**config.mk**
```make
export PLATFORM = asap7
export DESIGN_NAME = rr_arbiter_4
export DESIGN_NICKNAME = d
export VERILOG_FILES = /design/src/rtl/rr_arbiter_4.sv
export SDC_FILE = /design/constraint.sdc
export NUM_CORES = 1
export LEC_CHECK = 0
export BUFFER_PORTS_ARGS = -buffer_cell BUFx4_ASAP7_75t_R
export CAP_MARGIN = 30
export CELL_PAD_IN_SITES_DETAIL_PLACEMENT = 0
export CELL_PAD_IN_SITES_GLOBAL_PLACEMENT = 1
export CORE_MARGIN = 2
export CORE_UTILIZATION = 26
export CORNER = TC
export DETAILED_ROUTE_END_ITERATION = 10
export PLACE_DENSITY = 0.63
export RECOVER_POWER = 50
export SYNTH_ARGS = -nofsm -noshare
export SYNTH_HDL_FRONTEND = slang
export SYNTH_SLANG_ARGS = --single-unit
export TNS_END_PERCENT = 100
```
**constraint.sdc**
```tcl
# times in ps, capacitances in fF
create_clock -name clk -period 380 [get_ports clk]
set_clock_uncertainty 5 [all_clocks]
set_input_delay 76 -clock clk [delete_from_list [all_inputs] [get_ports clk]]
set_output_delay 76 -clock clk [all_outputs]
set_load 5 [all_outputs]
```
**src/rtl/rr_arbiter_4.sv**
```systemverilog
// Four-requester arbiter with fixed-priority or round-robin selection and a
// per-owner hold limit that forces rotation after MAX_HOLD granted cycles.
module rr_arbiter_4 #(
    parameter int unsigned MAX_HOLD = 8
) (
    input  logic       clk,
    input  logic       rst,
    input  logic [3:0] req,
    input  logic       mode,
    output logic [3:0] gnt,
    output logic [1:0] gnt_id,
    output logic       gnt_valid
);

    localparam int unsigned N   = 4;
    localparam int unsigned IDW = 2;
    localparam int unsigned CW  = 8;

    typedef enum logic {
        IDLE  = 1'b0,
        GRANT = 1'b1
    } state_t;

    state_t           state_q, state_d;
    logic [CW-1:0]    hold_cnt, hold_cnt_d;
    logic [IDW-1:0]   last_owner, last_owner_d;
    logic [N-1:0]     gnt_d;
    logic [IDW-1:0]   gnt_id_d;
    logic             gnt_valid_d;

    logic             arb_en;
    logic [N-1:0]     cand;
    logic [N-1:0]     owner_bit;
    logic [N-1:0]     others;
    logic [IDW-1:0]   win_fixed;
    logic [IDW-1:0]   win_rr;
    logic [IDW-1:0]   win;

    // State and registered outputs
    always_ff @(posedge clk) begin
        if (rst) begin
            state_q    <= IDLE;
            gnt        <= '0;
            gnt_id     <= '0;
            gnt_valid  <= 1'b0;
            hold_cnt   <= '0;
            last_owner <= IDW'(N - 1);
        end else begin
            state_q    <= state_d;
            gnt        <= gnt_d;
            gnt_id     <= gnt_id_d;
            gnt_valid  <= gnt_valid_d;
            hold_cnt   <= hold_cnt_d;
            last_owner <= last_owner_d;
        end
    end

    // Winner selection over the eligible candidate set
    always_comb begin
        win_fixed = '0;
        win_rr    = '0;
        for (int i = 0; i < N; i++) begin
            if (cand[i]) win_fixed = IDW'(i);
        end
        // Descending scan so the nearest bit after last_owner is written last
        for (int k = N - 1; k >= 0; k--) begin
            if (cand[IDW'(int'(last_owner) + k + 1)]) win_rr = IDW'(int'(last_owner) + k + 1);
        end
        win = mode ? win_rr : win_fixed;
    end

    // Next-state and output logic
    always_comb begin
        state_d      = state_q;
        gnt_d        = gnt;
        gnt_id_d     = gnt_id;
        hold_cnt_d   = hold_cnt;
        last_owner_d = last_owner;
        arb_en       = 1'b0;
        cand         = req;
        owner_bit    = N'(1) << gnt_id;
        others       = req & ~owner_bit;

        case (state_q)
            IDLE: begin
                if (req != '0) arb_en = 1'b1;
            end
            GRANT: begin
                if (!req[gnt_id]) begin
                    arb_en = 1'b1;
                    cand   = others;
                end else if (hold_cnt >= CW'(MAX_HOLD)) begin
                    // Force release: a lone owner is simply re-granted
                    arb_en = 1'b1;
                    cand   = (others != '0) ? others : req;
                end else begin
                    hold_cnt_d = hold_cnt + CW'(1);
                end
            end
            default: state_d = IDLE;
        endcase

        if (arb_en) begin
            if (cand != '0) begin
                state_d      = GRANT;
                gnt_d        = N'(1) << win;
                gnt_id_d     = win;
                hold_cnt_d   = CW'(1);
                last_owner_d = win;
            end else begin
                state_d    = IDLE;
                gnt_d      = '0;
                hold_cnt_d = '0;
            end
        end

        gnt_valid_d = |gnt_d;
    end

endmodule

```
# Word-level counts from Yosys, hierarchy flattened
# Cells that the tools add are included.
# op_classes
mux	38
shifts	2
add_sub_neg	7
bitwise	3
magnitude_cmp	6
n_reduce_logical	8
n_eq_ne	1
# ops
op	count
two-way mux 8 bit	4
two-way mux 4 bit	6
less-than comparator 2 x 4 -> 1 bit (second input constant)	4
two-way mux 1 bit	15
two-way mux 2 bit	7
nonzero test 4 bit	3
binary-select mux 1 bit (select 2 bit)	5
adder 8 x 1 -> 8 bit (second input constant)	1
>= comparator 8 x 4 -> 1 bit (second input constant)	1
left shift 1 x 2 -> 4 bit (first input constant)	2
adder 2 x 1 -> 2 bit (second input constant)	3
adder 2 bit (second input constant)	3
AND 4 bit	1
NOT 4 bit	1
nonzero test 2 bit	2
OR reduction 4 bit	1
less-than comparator 2 x 3 -> 1 bit (second input constant)	1
AND reduction 3 bit	1
inequality test 2 bit (second input constant)	1
one-hot mux 1 bit (2 select lines)	1
AND reduction 2 bit	1
NOT 1 bit	1
# word_totals
in_bits	7
regBits	18
output_inout_bits	7
wordCells	71

# Longest topological paths before layout
# depth
depth_word	20
depth_mapped	11
mapped_depth_nobuf	9

# Worst setup path after synthesis
# OpenSTA, ideal clock, no wires.
# synth_path
path_type	input port to flip-flop
startpoint	in req[3]
endpoint	reg gnt[0]
setup_ps	21.0
cell_stages	9
required_time_ps	354.0
slack_ps	50.3
path_buffers	0
arrival_time_ps	303.7
cell_sequence	OR3x1 > AND4x1 > AO21x2 > AND2x2 > AO32x1 > OA21x2 > OA22x2 > OR3x1 > AOI21x1
# synth_via
elab_chain_len	17
word_cells_on_any_way	36
classes_between	1 x shift; 31 x mux; 1 x bitwise; 3 x reduce/logical
# synth_rtl
item	line_no	text
start: declaration	8	input logic [3:0] req,
AND 4 bit	82	others = req & ~owner_bit;
nonzero test 4 bit	95	cand = (others != '0) ? others : req;
two-way mux 4 bit	95	
two-way mux 4 bit	92	end else if (hold_cnt >= CW'(MAX_HOLD)) begin
two-way mux 4 bit	89	if (!req[gnt_id]) begin
two-way mux 4 bit	84	case (state_q)
binary-select mux 1 bit (select 2 bit)	67	if (cand[IDW'(int'(last_owner) + k + 1)]) win_rr = IDW'(int'(last_owner) + k + 1);
two-way mux 1 bit (implied by the code) (2 in series)	67	
two-way mux 2 bit (4 in series)	67	
two-way mux 2 bit	69	win = mode ? win_rr : win_fixed;
left shift 1 x 2 -> 4 bit	106	gnt_d = N'(1) << win;
two-way mux 4 bit	104	if (cand != '0) begin
two-way mux 4 bit (*)	103	if (arb_en) begin
end signal: assignment	50	gnt <= gnt_d;
end: declaration	10	output logic [3:0] gnt,
# Mark *: on every way between the ends. The rest lies on a longest branch, timed or not. The select of a mux whose other input is x is not followed.
# A chain may end at the register's enable or synchronous reset.

# Final worst setup path
# layout_path
startpoint	reg gnt_id[1]
endpoint	reg gnt_valid
# layout_via
elab_chain_len	20
word_cells_on_any_way	37
classes_between	2 x shift; 30 x mux; 2 x bitwise; 3 x reduce/logical
# layout_rtl
item	line_no	text
start: declaration	11	output logic [1:0] gnt_id,
start signal: assignment	51	gnt_id <= gnt_id_d;
left shift 1 x 2 -> 4 bit	81	owner_bit = N'(1) << gnt_id;
NOT 4 bit	82	
AND 4 bit	82	
nonzero test 4 bit	95	
two-way mux 4 bit	95	
two-way mux 4 bit	92	
two-way mux 4 bit	89	
two-way mux 4 bit	84	
binary-select mux 1 bit (select 2 bit)	67	
two-way mux 1 bit (implied by the code) (2 in series)	67	
two-way mux 2 bit (4 in series)	67	
two-way mux 2 bit	69	
left shift 1 x 2 -> 4 bit	106	
two-way mux 4 bit	104	
two-way mux 4 bit (*)	103	
OR reduction 4 bit (*)	117	gnt_valid_d = |gnt_d;
end signal: assignment	52	gnt_valid <= gnt_valid_d;
end: declaration	12	output logic gnt_valid
# Marks and branches as above.

==> results.tsv <==
stage	metric	value	unit
critical_path	worst_r2r_path_depth	9	
route	wl_per_cell	1.485	um
power_and_ir_drop	seq_power_share	0.468	
synth	syn_area	15.85	um^2
cts	postCtsSetupBuffers	0	
synth	ys_warn_count	1	
floorplan	core	58.38	um^2
placed_design	portBuffers	13	
power_and_ir_drop	netSwitchingPower	0.04777	mW
timing	slew_viol_final	0	
cts	ctsResizeCount	0	
route	vias	1162	
cts	clock_sinks	18	
critical_path	cp_cell_sequence	INVx6, NAND2x1, OA211x2, OR4x1, AND2x2, INVx2, AND5x1, AO21x1, AOI21x1	
floorplan	chipHeight	11.81	um
timing	tightest_slew	87.30	ps
placed_design	dp_hpwl	240.2	um
cts	clockBufferDepth	2	
synth	synth_area_leaders	DFFHQNx1 33%, AO21x1 6.1%, NOR2x1 5.5%	
floorplan	die_width	11.81	um
timing	finalHoldViolations	0	
power_and_ir_drop	switching_share	0.3320	
finish	layout.cells.most_common_list	20 x INVx1, 18 x DFFHQNx1, 13 x BUFx4, 11 x AO21x1, 10 x NOR2x1	
floorplan	fp-row-count	28	
synth	synth_top_cell_by_area	DFFHQNx1	
route	drt_iter0_markers	22	
cts	cts_root_buf	BUFx2	
floorplan	start_util	0.2715	
cts	clk_latency	45	ps
finish	syn2layout_area_growth	17.39	%
grt	grt_max_degree	13	
finish	drive_gt1_frac	0.3425	
power_and_ir_drop	comb_power_share	0.319	
grt	grt_use_total	0.02637	
cts	hold_buffers	0	
critical_path	worstSetupStartpointType	flop	
timing	tns	0	ps
synth	mappedNetlistNets	139	
critical_path	arrival	392	ps
finish	final_area	18.60	um^2
finish	finalNonFillerCells	202	
power_and_ir_drop	power_density	7734	nW/um^2
route	wl_m2	124	um
finish	fillers	307	
route	viasPerCell	5.752	
timing	holdWs	48.70	ps
grt	grt_pass1_vias	1108	
critical_path	path_class	flop to flop	
cts	clkSlewWorstSetupHoldPaths	32	ps
finish	diodes	0	
cts	cts_made_buffers	3	
cts	htreeDepth	1	
synth	ys_ff_latch	18	
route	m4_length	17	um
power_and_ir_drop	leakagePower	15.19	nW
timing	rsz0062_at_grt	false	
cts	cts_tree	done	
outcome	status	completed	
finish	num-nets-final	154	
critical_path	path_max_fanout	9	
floorplan	io_pins	14	
grt	overflow	0	
flow_run	drv_cap	0	
finish	seqCellArea	5.249	um^2
timing	finalCritPeriodShare	0.9222	
route	drt.antenna.violating_nets	0	
power_and_ir_drop	clkPwrFrac	0.213	
route	drc	0	
timing	setup_viol	0	
placed_design	dpl.cell_count	198	
grt	grt_pass1_wl	482	um
route	wl_m3	149	um
critical_path	crit_required	422	ps
worst_hold_path	worstHoldPathType	input pin to flop	
timing	max_freq	2853	MHz
floorplan	die_area	139.4	um^2
timing	period_needed	350.5	ps
synth	synth-seq-area-share	0.3312	
synth	syn_inst	132	
power_and_ir_drop	peakVddDrop	1.865	mV
critical_path	critPathSlowestCell	DFFHQNx1	
critical_path	crit_path_end_kind	flop	
synth	yosysTopAreaCellShare	0.3312	
power_and_ir_drop	p_int	0.09609	mW
finish	layout_commonest_cell	INVx1	
synth	synth.avg_cell_area	0.1201	um^2
finish	multi_input_area	8.748	um^2
critical_path	slowest_delay	89	ps
synth	synthDistinctLibCells	30	
route	drt-pass1-iter-count	4	
worst_hold_path	hold_path_depth	2	
timing	slew_headroom	0.7272	
route	drt-total-wl	300	um
placed_design	dpl-instance-area	18.37	um^2
placed_design	gp_congestion	0.5052	
[cells in the mapped netlist]
cell type	count
OR5x1	1
AO32x1	2
OA22x2	1
OA211x2	6
OAI22x1	1
AND5x2	1
NOR2x1	10
NAND2x1	5
INVx2	2
OAI21x1	4
OR3x1	8
AND2x2	5
AOI21x1	5
AND2x4	1
OR5x2	1
INVx6	2
OR4x2	2
BUFx6f	3
OR2x4	1
AO21x2	3
AND3x1	5
BUFx2	1
AND4x1	1
DFFHQNx1	18
AO21x1	11
INVx1	19
OR4x1	4
BUFx4	1
OA21x2	7
AND5x1	1
[area by class of cell]
cell class | count | area share
Clock buffer | 4 | 0.01803
Inverter | 23 | 0.06270
Multi-Input combinational cell | 86 | 0.4702
Sequential cell | 18 | 0.2821
Tap cell | 56 | 0.08777
Timing Repair Buffer | 15 | 0.07915
[sequential cells by signal (all words and copies together), names as in the netlist]
signal,flops
state_q,1
gnt,4
gnt_id,2
hold_cnt,8
last_owner,2
gnt_valid,1
[kinds of logic (layout without fill, tap and decap cells)]
logic type             after synthesis  count (layout)  share of synthesized area
buffers and inverters               28              42                     0.1132
and+or+nand+nor                     46              46                     0.2870
AOI/OAI and AO/OA                   40              40                     0.2686
DFF                                 18              18                     0.3312
[power groups by stage]
stage	clock network, mW	registers (mW)	logic [mW]
CTS	0.0316	0.0674	0.0469
floorplan	0	0.0673	0.0408
global route	0.0325	0.0677	0.0479
finish	0.0307	0.0673	0.0459
global placement	0	0.0699	0.0466
detailed placement	0	0.0699	0.0467
[through the flow]
step,setup slack (ps),power [mW],utilization
floorplan,50.26,0.1081,-
global placement,14.45,0.1165,0.3147
detailed placement,10.69,0.1166,0.3147
CTS,30.55,0.1459,0.3204
global route,22.57,0.1482,0.3187
finish,29.55,0.1439,0.3187
[routing by layer]
layer	part of all wire	vias up	global-route usage
M7	0	-	0
M4	0.057	11	0.01242
M6	0	0	0
M3	0.50	42	0.05521
M2	0.41	623	0.05411
M5	0.027	0	0.005640
M1	-	486	-
[critical path: cells and delay by family (launching register included)]
family | cells | cell delay (ps)
buf+inv | 2 | 33
simple gates | 4 | 159
flops | 1 | 89
compound gates | 3 | 63
[path summary, 6_finish.rpt]
| check | from | end | slack [ps] |
|---|---|---|---|
| worst max-delay path | gnt_id[1] | gnt_valid | 30 |
| worst min-delay path | rst | gnt_valid | 49 |
| worst max register to register | gnt_id[1] | gnt_valid | 30 |
| worst min register to register | hold_cnt[4] | hold_cnt[4] | 54 |
No activity file was read; power rests on OpenSTA's default activity.
